<file path="src/rtl/tcpc_i2c_master.sv">
// Write-only I2C master for TCPC register access: START, address, 16-bit register, 16-bit data, STOP.
// Define TCPC_I2C_RETRY_EN to retry a NACKed frame up to three times before flagging the error.
module tcpc_i2c_master #(
  parameter int unsigned QUARTER = 31
) (
  input  logic        CLK,
  input  logic        Reset,
  input  logic        start,
  input  logic [6:0]  dev_addr,
  input  logic [15:0] reg_addr,
  input  logic [15:0] wr_data,
  input  logic        iSDA,
  output logic        SCL,
  output logic        oSDA,
  output logic        busy,
  output logic        done,
  output logic        nack
);

  localparam int unsigned QW = (QUARTER > 1) ? $clog2(QUARTER) : 1;

  typedef enum logic [2:0] {
    S_IDLE,
    S_START,
    S_BIT,
    S_ACK,
    S_STOP
`ifdef TCPC_I2C_RETRY_EN
    , S_RETRY
`endif
  } state_t;

  state_t        state_q, state_d;
  logic [QW-1:0] qcnt;
  logic [1:0]    quarter;
  logic [2:0]    bitcnt;
  logic [2:0]    bytecnt;
  logic [39:0]   frame;
  logic          ack_bad;
  logic          qtick, cell_end;
  logic          accept, finish, set_nack, restart;
  logic [5:0]    bit_sel;
`ifdef TCPC_I2C_RETRY_EN
  logic [1:0]    retries;
`endif

  assign qtick    = (qcnt == QW'(QUARTER - 1));
  assign cell_end = qtick && (quarter == 2'd3);
  assign busy     = (state_q != S_IDLE);
  // Byte 0 occupies frame[39:32], byte 4 frame[7:0].
  assign bit_sel  = {3'd4 - bytecnt, bitcnt};

  always_comb begin
    state_d  = state_q;
    SCL      = 1'b1;
    oSDA     = 1'b1;
    accept   = 1'b0;
    finish   = 1'b0;
    set_nack = 1'b0;
    restart  = 1'b0;
    case (state_q)
      S_IDLE: begin
        if (start && !done) begin
          state_d = S_START;
          accept  = 1'b1;
        end
      end
      S_START: begin
        SCL  = (quarter != 2'd3);
        oSDA = (quarter < 2'd2);
        if (cell_end) state_d = S_BIT;
      end
      S_BIT: begin
        SCL  = quarter[1];
        oSDA = frame[bit_sel];
        if (cell_end && bitcnt == 3'd0) state_d = S_ACK;
      end
      S_ACK: begin
        SCL  = quarter[1];
        oSDA = 1'b1;
        if (cell_end) begin
          if (ack_bad || bytecnt == 3'd4) begin
            state_d = S_STOP;
`ifndef TCPC_I2C_RETRY_EN
            set_nack = ack_bad;
`endif
          end else begin
            state_d = S_BIT;
          end
        end
      end
      S_STOP: begin
        SCL  = (quarter != 2'd0);
        oSDA = quarter[1];
        if (cell_end) begin
`ifdef TCPC_I2C_RETRY_EN
          if (ack_bad && retries != 2'd3) begin
            state_d = S_RETRY;
          end else begin
            state_d  = S_IDLE;
            finish   = 1'b1;
            set_nack = ack_bad;
          end
`else
          state_d = S_IDLE;
          finish  = 1'b1;
`endif
        end
      end
`ifdef TCPC_I2C_RETRY_EN
      S_RETRY: begin
        if (cell_end) begin
          state_d = S_START;
          restart = 1'b1;
        end
      end
`endif
      default: state_d = S_IDLE;
    endcase
  end

  always_ff @(posedge CLK or posedge Reset) begin
    if (Reset) begin
      state_q <= S_IDLE;
      qcnt    <= '0;
      quarter <= '0;
      bitcnt  <= '0;
      bytecnt <= '0;
      frame   <= '0;
      ack_bad <= 1'b0;
      done    <= 1'b0;
      nack    <= 1'b0;
    end else begin
      state_q <= state_d;
      done    <= finish;

      if (state_q == S_IDLE || qtick) qcnt <= '0;
      else                            qcnt <= qcnt + 1'b1;

      if (state_q == S_IDLE) quarter <= '0;
      else if (qtick)        quarter <= quarter + 1'b1;

      if (accept) begin
        frame <= {dev_addr, 1'b0, reg_addr, wr_data};
        nack  <= 1'b0;
      end else if (set_nack) begin
        nack <= 1'b1;
      end

      if (state_d == S_BIT && state_q != S_BIT)            bitcnt <= 3'd7;
      else if (state_q == S_BIT && cell_end && bitcnt != 0) bitcnt <= bitcnt - 1'b1;

      if (accept || restart) bytecnt <= '0;
      else if (state_q == S_ACK && cell_end && !ack_bad && bytecnt != 3'd4)
        bytecnt <= bytecnt + 1'b1;

      if (accept || restart) ack_bad <= 1'b0;
      else if (state_q == S_ACK && quarter == 2'd3 && qcnt == '0)
        ack_bad <= iSDA;
    end
  end

`ifdef TCPC_I2C_RETRY_EN
  always_ff @(posedge CLK or posedge Reset) begin
    if (Reset)                                        retries <= '0;
    else if (accept)                                  retries <= '0;
    else if (state_q == S_STOP && state_d == S_RETRY) retries <= retries + 1'b1;
  end
`endif

endmodule

</file>
<file path="config.mk">
export PLATFORM = asap7
export DESIGN_NAME = tcpc_i2c_master
export DESIGN_NICKNAME = d
export VERILOG_FILES = /design/src/rtl/tcpc_i2c_master.sv
export SDC_FILE = /design/constraint.sdc
export NUM_CORES = 1
export LEC_CHECK = 0
export BUFFER_PORTS_ARGS = -buffer_cell BUFx3_ASAP7_75t_R
export CAP_MARGIN = 25
export CORE_MARGIN = 1.2
export CORE_UTILIZATION = 54
export CORNER = TC
export CTS_BUF_LIST = BUFx8_ASAP7_75t_R
export DETAILED_ROUTE_END_ITERATION = 7
export GPL_ROUTABILITY_DRIVEN = 0
export HOLD_SLACK_MARGIN = 10.0
export PLACE_DENSITY = 0.8
export SLEW_MARGIN = 30
export SYNTH_ARGS = -nofsm -noshare
export SYNTH_HDL_FRONTEND = slang
export SYNTH_SLANG_ARGS = --single-unit
</file>
<file path="constraint.sdc">
# times in ps, capacitances in fF
create_clock -name CLK -period 365 [get_ports CLK]
set_clock_uncertainty 5 [all_clocks]
set_input_delay 91.25 -clock CLK [delete_from_list [all_inputs] [get_ports CLK]]
set_output_delay 91.25 -clock CLK [all_outputs]
set_load 1 [all_outputs]
</file>
==> results.md, run 1 <==
- Share of cells above drive strength 1: 0.400
- Die ar.: 134 um^2
- Pin count of the biggest net entering global routing: 52
- Finished Layout Cells: 504
- Vias per cell: 6.35
- Post-layout util: 0.702
- Fillers: ~430
- Global route total overflow: 0
- DR WL M3: around 380 um
- Setup TNS: -57.5 ps
- Share of power burned in registers: 0.453
- Most frequent cell on the critical path: OR3x1
- Pleak: ~46 nW
- Yosys cell types: 35
- Crit path DAT: roughly 330 ps
- Hold WC Path Type: in -> async
- Sequential fraction of the synthesis area: 0.481
- Max IR drop VDD: ~0.0030 V
- Layout area overhead: 24.9%
- Total GRT Usage: 0.0764
- Fmax: 2.37 GHz
- DRC violations left: 0
- Combinational Power Share: 0.271
- Sw Ratio: 0.279
- Max Root-Sink Buffers: 2
- Post-Syn Area per Cell: roughly 0.14 um^2
- Ports: 48
- 1st-iter DRT viols: between 90 and 100
- Mapped Cells: roughly 320
- Pint: ~450 uW
- CTS tree: done
- Via count: between 3k and 4k
- Clock transition at path regs: between 10 and 15 ps
- Die Wd: around 12 um
- Max Cap Viol: 0
- Worst setup margin: -57.5 ps
- Commonest non-fill, non-tap cell in the layout: BUFx3
- Area contributors post-synth: DFFASRHQNx1, NAND2x1, OA21x2
- Synthesized area: ~46 um^2
- Max_slew headroom: 0.638
- Kind of critical path: reg -> out
- Worst-Skew Late Latency: approximately 52 ps
- Buffers added on ports: 47
- Slowest-stage cell, CP: DFFASRHQNx1
- Cts bufs inserted: 9
- Die H: 11.6 um
- Power per Cell Area: 11000 nW/um^2
- Min Tclk post-route: 422 ps
- Leading area contributor after synthesis: DFFASRHQNx1
- M4 wire len: between 70 and 80 um
- Worst-Margin Slew: ~120 ps
- Crit-path max cell delay: 74 ps
- First-pass detailed-route iteration total: 4
- Clk sinks: 58
- H-tree depth: 3
- Outcome: finished, violations left
- Failing checks: negative setup slack
- Top_reg_cell synth: DFFASRHQNx1
- CP required: about 270 ps
- Cell Chain, Critical Path: BUFx6f > OA211x2 > OR3x1 > AND5x1 > OR3x1 > OA22x2 > BUFx3
- Commonest non-fill, non-tap cells in the layout: BUFx3, DFFASRHQNx1, TIEHIx1
- Vias in the first global route: between 2k and 3k
- Crit Path Max Fanout: 13
- Ant diodes: 0
- Storage element area: about 22 um^2
- Yosys warnings: 1
- Footprint of the multi-input gates: approximately 21 um^2
- Post-Route WL: ~810 um
- Root buffer cell: BUFx8
- Period Utilization, post-route: 1.16
- Dpl hpwl: between 600 and 700 um
- WP buf/inv: 2
- Worst setup EP type: primary output
- Slew Limit Fails: 0
- Switching power: 175 uW
- Std-Cell Rows: 33
- Mean routed wirelength per cell: around 1.6 um
- First-pass GRT wire length: 1350 um
- Clk pwr share: 0.276
- Critical path startpoint category: register
- Core Area: between 80 and 90 um^2
- Asr flop ratio synth: 1.00
- Power, Total: 628 uW
- Starting Density: 0.562
- # nets final: between 400 and 500
- # setup viols final: 1
- Post-synthesis sequential element count: 58
- Antenna viol nets, final: 0
- RSZ-0062 raised after global routing: true
- M2 wire length: roughly 310 um
- Final hold vios: 0
- Yosys top cell area share: 0.481
- CP delay by family, top: simple AND/OR/NAND/NOR gates
- Hold_ws: around 55 ps
- Placed cells: 486
==> cell usage after synthesis, drive strengths merged, types with 2 or more instances <==
library cell,count
NOR2,6
DFFASRHQN,58
AND2,20
OAI21,4
OA21,44
XNOR2,2
AOI21,2
OA211,9
AOI22,2
XOR2,2
OR3,12
AO221,3
BUF,19
OR2,10
INV,26
NAND2,52
AND5,3
AND3,18
OR4,4
AO21,13
==> power groups by stage <==
stage / registers, mW / logic (mW) / clock network (mW)
final: 0.284 / 0.170 / 0.173
after global placement: 0.287 / 0.166 / 0
after CTS: 0.284 / 0.170 / 0.174
after floorplan: 0.280 / 0.148 / 0
after detailed placement: 0.287 / 0.169 / 0
after global routing: 0.288 / 0.179 / 0.180
==> kinds of logic (layout without fill, tap and decap cells) <==
family / Yosys count / after routing / share of synthesized area
AOI/OAI and AO/OA: 81 / 81 / 0.191
xor gates and xnor gates: 4 / 4 / 0.0144
buffers and inverters: 45 / 110 / 0.0619
DFF: 58 / 58 / 0.481
other: 1 / 58 / 0.000958
and+or+nand+nor: 127 / 127 / 0.251
==> timing repair <==
item,CTS,global route
resized for setup,2,0
pin swaps,0,3
setup buffers,2,0
hold buffers,0,0
setup endpoints to repair,1,1
==> through the flow <==
step | cell area [um^2] | setup slack [ps]
5_1_grt | 57.1 | -63.9
4_1_cts | 57.1 | -57.6
3_3_place_gp | 54.6 | -0.315
3_5_place_dp | 54.6 | -2.46
6_report | 57.1 | -57.5
2_1_floorplan | 48.2 | 2.33
==> state kept, by name (all words and copies together), names as in the netlist <==
| name | count |
|---|---|
| bitcnt | 3 |
| quarter | 2 |
| done | 1 |
| frame | 39 |
| ack_bad | 1 |
| state_q | 3 |
| qcnt | 5 |
| bytecnt | 3 |
| nack | 1 |
==> path summary, 6_finish.rpt <==
kind                            slack, ps  cells after the start    startpoint         to
worst max-delay path                  -57                      7     bitcnt[0]       oSDA
worst min-delay path                   55                      2         Reset  frame[11]
worst max register to register         34                      6    state_q[0]   frame[9]
worst min register to register         65                      2     frame[34]  frame[34]
max in group asynchronous             217                      3         Reset  frame[36]
min in group CLK                       56                      2  reg_addr[10]  frame[26]
==> layer usage <==
layer	vias to the layer above	track usage	part of all wire
M1	1237	-	-
M2	1733	0.178	0.39
M3	196	0.143	0.47
M4	32	0.0250	0.094
M5	0	0.0319	0.043
M6	0	0	0
M7	-	0	0
==> cell type report <==
cell class / count / area share
clock buffer: 11 / 0.0337
clock inverter: 5 / 0.00460
inverter: 26 / 0.0210
multi-input combinational: 212 / 0.366
sequential: 58 / 0.385
tap: 66 / 0.0337
tie: 58 / 0.0445
timing repair buffer: 68 / 0.111
Power figures use the tool's default switching activity.
==> inputs of run 2 (changes only) <==
- CORE_UTILIZATION: 54 -> 58
- PLACE_DENSITY: 0.8 -> 0.82
- clock period: 365 -> 480 ps (I/O delays scaled with it)
==> run 2 against run 1 <==
The flow now finishes without violations. Total power fell by 26%. Worst hold slack improved by 11 ps. Critical path depth rose by 1. Sequential power fell by 24%. Combinational power fell by 25%. Worst setup slack improved by 68 ps. Routed wire length fell by 0.99%. Non-clock buffer count fell by 16. Clock power fell by 31%. Sequential cell count did not move. Cell count fell by 3.6%. First-iteration DRC count did not move. Largest cell class unchanged.
==> results.md, run 2 (synthesis gave the netlist of run 1 again) <==
- Outcome: completed
- Std-Cell Rows: 32
- 1st-iter DRT viols: between 90 and 100
- WP buf/inv: 2
- Slowest-stage cell, CP: DFFASRHQNx1
- Crit path DAT: 345 ps
- Vias in the first global route: roughly 2.9k
- Die H: 11.3 um
- Mean routed wirelength per cell: approximately 1.6 um
- Ports: 48
- Vias per cell: around 6.4
- First-pass GRT wire length: 1350 um
- Fillers: about 400
- H-tree depth: 3
- Kind of critical path: reg -> out
- Storage element area: ~22 um^2
- R2r worst-path depth: 6
- Final hold vios: 0
- Buffers added on ports: 47
- Root buffer cell: BUFx8
- Max Cap Viol: 0
- Max Root-Sink Buffers: 2
- Slew Limit Fails: 0
- # setup viols final: 0
- Starting Density: 0.601
- Clock transition at path regs: 14 ps
- Dpl hpwl: about 600 um
- Core Area: 76.0 um^2
- Hold WC Path Type: reg -> reg
- DRC violations left: 0
- Total GRT Usage: 0.0822
- Placed inst area: between 50 and 60 um^2
- Layout area overhead: 20.3%
- Design area: around 55 um^2
- Pleak: approximately 42 nW
- Pin count of the biggest net entering global routing: roughly 60
- Min Tclk post-route: between 400 and 500 ps
- Ant diodes: 0
- CP required: around 360 ps
- WHS Path Cells: 2
- Clk sinks: 58
- Global route total overflow: 0
- RSZ-0062 raised after global routing: false
- CP delay by family, top: simple AND/OR/NAND/NOR gates
- Max_slew headroom: 0.464
- Worst path depth: 8
- Crit Path Max Fanout: 10
- Die ar.: approximately 130 um^2
- Fmax: around 2.1 GHz
- Die Wd: roughly 11 um
- Top Registers: frame: 39 flops, qcnt: 5 flops
- Setup TNS: 0 ps
- Crit-path max cell delay: 80 ps
- First-pass detailed-route iteration total: 3
- Worst setup EP type: primary output
- # nets final: 460
- Footprint of the multi-input gates: approximately 21 um^2
- Power per Cell Area: between 8000 and 9000 nW/um^2
- Worst-Skew Late Latency: 52 ps
- Commonest non-fill, non-tap cells in the layout: DFFASRHQNx1, TIEHIx1, NAND2x1
- Share of cells above drive strength 1: 0.374
- Period Utilization, post-route: 0.979
- CTS tree: done
- Worst-Margin Slew: around 170 ps
- Cell Chain, Critical Path: BUFx3 > NAND2x1 > OA211x2 > OR3x1 > AND5x1 > OR3x1 > OA22x2 > BUFx3
- Antenna viol nets, final: 0
- Via count: roughly 3.1k
- Post-Route WL: ~800 um
- Largest reg by FF count: frame
- Post-cts hold buffer count: 0
- Cts bufs inserted: 9
- Max reg flops: 39
- Max IR drop VDD: 0.00258 V
- Critical path startpoint category: register
## run 2: cell count changes in the layout (fill, tap and decap cells not counted), sizes merged
cell / before / now
BUF: 79 / 61
INV: 31 / 33
## run 2: cell type report
cell class / count / area share
well taps: 64 / 0.0340
clock inverters: 7 / 0.00663
tie cells: 58 / 0.0462
repair buffers: 52 / 0.0833
flip-flops and latches: 58 / 0.400
clock buffers: 9 / 0.0287
inverters: 26 / 0.0220
multi-input cells: 212 / 0.379
## run 2: worst paths after layout
path	start	end	slack [ps]
min reg2reg	frame[12]	frame[12]	66
max	bitcnt[1]	oSDA	10
max reg2reg	state_q[1]	frame[1]	109
max in group asynchronous	Reset	frame[6]	333
min in group asynchronous	Reset	frame[14]	95
min	frame[12]	frame[12]	66
## run 2: worst register-to-register path, delay by kind of cell (launching register included)
| family | cells | stage delay (ps) |
|---|---|---|
| AO/OA/AOI/OAI | 1 | 25 |
| buffers and inverters | 2 | 90 |
| flip-flops | 1 | 85 |
| AND/OR/NAND/NOR | 3 | 148 |
## run 2: routing by layer
metal  global-route usage  up-vias  wire length (um)
M1                      -     1204                 -
M2                  0.192     1683               296
M3                  0.154      176               391
M4                 0.0238       38                72
M5                 0.0363        0                38
M6                      0        0                 0
M7                      0        -                 0
## run 2: metrics by stage
step | worst slack (ps) | instances | hold WS [ps] | power (mW) | utilization
global route | 1.32 | 486 | 67.9 | 0.480 | 0.722
global placement | 68.7 | 469 | 65.4 | 0.344 | 0.695
finish | 10.3 | 486 | 65.6 | 0.463 | 0.722
CTS | 7.63 | 485 | 65.8 | 0.465 | 0.721
detailed placement | 65.0 | 469 | 65.4 | 0.346 | 0.695
floorplan | 88.6 | 373 | 63.0 | 0.326 | -
## run 2: repair_timing
action / CTS / global route
setup buffers: 0 / 1
endpoints found under the setup margin: 0 / 1
resized for setup: 0 / 2
## run 2: where the power goes
group / switching (mW) / internal (mW)
Combinational: 0.0467 / 0.0811
Clock: 0.0521 / 0.0666
Sequential: 0.0343 / 0.182
Total: 0.133 / 0.330
==> inputs of run 3 (changes only) <==
- BUFFER_PORTS_ARGS: -buffer_cell BUFx3_ASAP7_75t_R -> default
- DONT_BUFFER_PORTS: default -> 1
- GPL_ROUTABILITY_DRIVEN: 0 -> 1
- PLACE_DENSITY: 0.82 -> 0.76
==> run 3 against run 2 <==
Clock power up 7%. Global-route usage fell by 0.14 points. Total power about the same. Critical path depth decreased by 2. Worst setup slack better by 16 ps. Cell area decreased by 7.6%.
==> results.md, run 3 (synthesis gave the netlist of run 1 again) <==
- Power per Cell Area: between 9000 and 10000 nW/um^2
- Finished Layout Cells: roughly 430
- Fillers: roughly 420
- Kind of critical path: reg -> out
- Core Area: roughly 76 um^2
- Worst path depth: 6
- DRC violations left: 0
- Cell Chain, Critical Path: INVx1 > OA211x2 > OR3x1 > AND5x1 > OR3x1 > OA22x2
- RSZ-0062 raised after global routing: false
- Global route total overflow: 0
- Switching power: 128 uW
- Post-Route WL: 788 um
- Crit Path Max Fanout: 14
- Worst setup margin: 26.3 ps
- Routability cong.: between 0.5 and 0.6
- Fmax: about 2.2 GHz
- Hold WC Path Type: reg -> reg
- Ports: 48
- Worst setup endpoint: oSDA
- Total GRT Usage: 0.0808
- Combinational Power Share: 0.258
- Design area: a little over 50 um^2
- Crit path DAT: approximately 330 ps
- Setup TNS: 0 ps
- Cts bufs inserted: 9
- R2r worst-path depth: 6
- CP required: 355 ps
- Commonest non-fill, non-tap cells in the layout: DFFASRHQNx1, TIEHIx1, NAND2x1
- Clk pwr share: 0.275
- Vias in the first global route: between 2k and 3k
- Starting Density: 0.601
- Share of power burned in registers: 0.467
- Post-layout util: 0.667
- First-pass GRT wire length: 1300 um
- H-tree depth: 3
- Setup slack at placement: between 80 and 90 ps
- Min Tclk post-route: roughly 450 ps
- Layout area overhead: 11.1%
- Dpl hpwl: around 570 um
- Crit-path max cell delay: between 60 and 70 ps
- Final hold vios: 0
- Hold_ws: about 67 ps
- Clock transition at path regs: roughly 13 ps
- Period Utilization, post-route: 0.945
- # nets final: 411
- 1st-iter DRT viols: approximately 80
- Max_slew headroom: 0.346
- Std-Cell Rows: 32
- Worst setup EP type: primary output
- Ant diodes: 0
- Die Wd: 11.3 um
- Clk sinks: 58
- Placed cells: around 420
- Crit path from: bitcnt[0]
- Max Root-Sink Buffers: 2
- CP delay by family, top: compound AO/OA/AOI/OAI gates
- Worst-Skew Late Latency: a little over 50 ps
- Max IR drop VDD: ~0.0018 V
- First-pass detailed-route iteration total: 4
- Cts repair resizes: 0
- Capturing point of the worst reg2reg path: frame[19]
- Max reg flops: 39
- Worst-Margin Slew: between 200 and 250 ps
- Buffers added on ports: 0
- Critical path startpoint category: register
- Power, Total: ~460 uW
- Slowest-stage cell, CP: OA211x2
- Post-cts hold buffer count: 0
- Top Registers: frame: 39 flops, qcnt: 5 flops
- Die ar.: 127 um^2
- CTS tree: done
- Sw Ratio: 0.277
- Vias per cell: around 7
- Pin count of the biggest net entering global routing: 78
- Placed inst area: 48.7 um^2
- Reg-to-reg setup timing slack: 97 ps
- Setup bufs post-CTS: 0
- # setup viols final: 0
- Mean routed wirelength per cell: 1.82 um
- Slew Limit Fails: 0
- WP buf/inv: 1
- Root buffer cell: BUFx8
- Pleak: ~36 nW
- Antenna viol nets, final: 0
- Most frequent cell on the critical path: OR3x1
- Reg-to-reg startpoint: state_q[1]
- Share of cells above drive strength 1: 0.289
- Pint: between 300 and 400 uW
- Max Cap Viol: 0
- Via count: approximately 3.0k
- Largest reg by FF count: frame
- Outcome: completed
- Die H: ~11 um
[run 3: changes by cell type in the layout (fill, tap and decap cells not counted)]
| cell | delta |
|---|---|
| INVx1 | -1 |
| BUFx3 | -49 |
| INVx3 | -1 |
| BUFx8 | +2 |
| BUFx4f | -1 |
| INVx2 | -3 |
| BUFx6f | +1 |
[run 3: worst min-delay path by stage]
stage,startpoint,to,slack (ps),cells after the start
floorplan,frame[22],frame[22],63,2
global placement,frame[21],frame[21],66,2
detailed placement,frame[20],frame[20],66,2
CTS,frame[20],frame[20],67,2
global route,wr_data[11],frame[11],68,1
finish,frame[8],frame[8],67,2
[run 3: final cells by class]
| cell class | count | area (um^2) | share of cell area |
|---|---|---|---|
| Clock inverter | 2 | 0.0875 | 0.00172 |
| Multi-Input combinational cell | 212 | 20.8 | 0.410 |
| Sequential cell | 58 | 22.0 | 0.433 |
| Tap cell | 64 | 1.87 | 0.0368 |
| Tie cell | 58 | 2.54 | 0.0500 |
| Inverter | 26 | 1.20 | 0.0236 |
| Clock buffer | 11 | 1.92 | 0.0379 |
| Timing Repair Buffer | 3 | 0.321 | 0.00632 |
[run 3: tightest hold or removal path, delay by kind of cell, from the launching register on]
family	cells	cell delay, ps
AND/OR/NAND/NOR	1	11
flip-flops	1	59
AO/OA/AOI/OAI	1	16
[run 3: power by group through the flow]
stage	clock (mW)	combinational, mW	sequential (mW)
after floorplan	0	0.113	0.213
after global placement	0	0.117	0.219
after detailed placement	0	0.119	0.219
after CTS	0.128	0.119	0.217
after global routing	0.133	0.126	0.219
final	0.127	0.119	0.216
[run 3: routing by layer]
layer	wire (um)	global-route usage	part of all wire	up-vias
M1	-	-	-	1103
M7	0	0	0	-
M3	364	0.142	0.46	175
M2	303	0.189	0.38	1665
M4	76	0.0305	0.096	33
M5	44	0.0403	0.056	0
M6	0	0	0	0
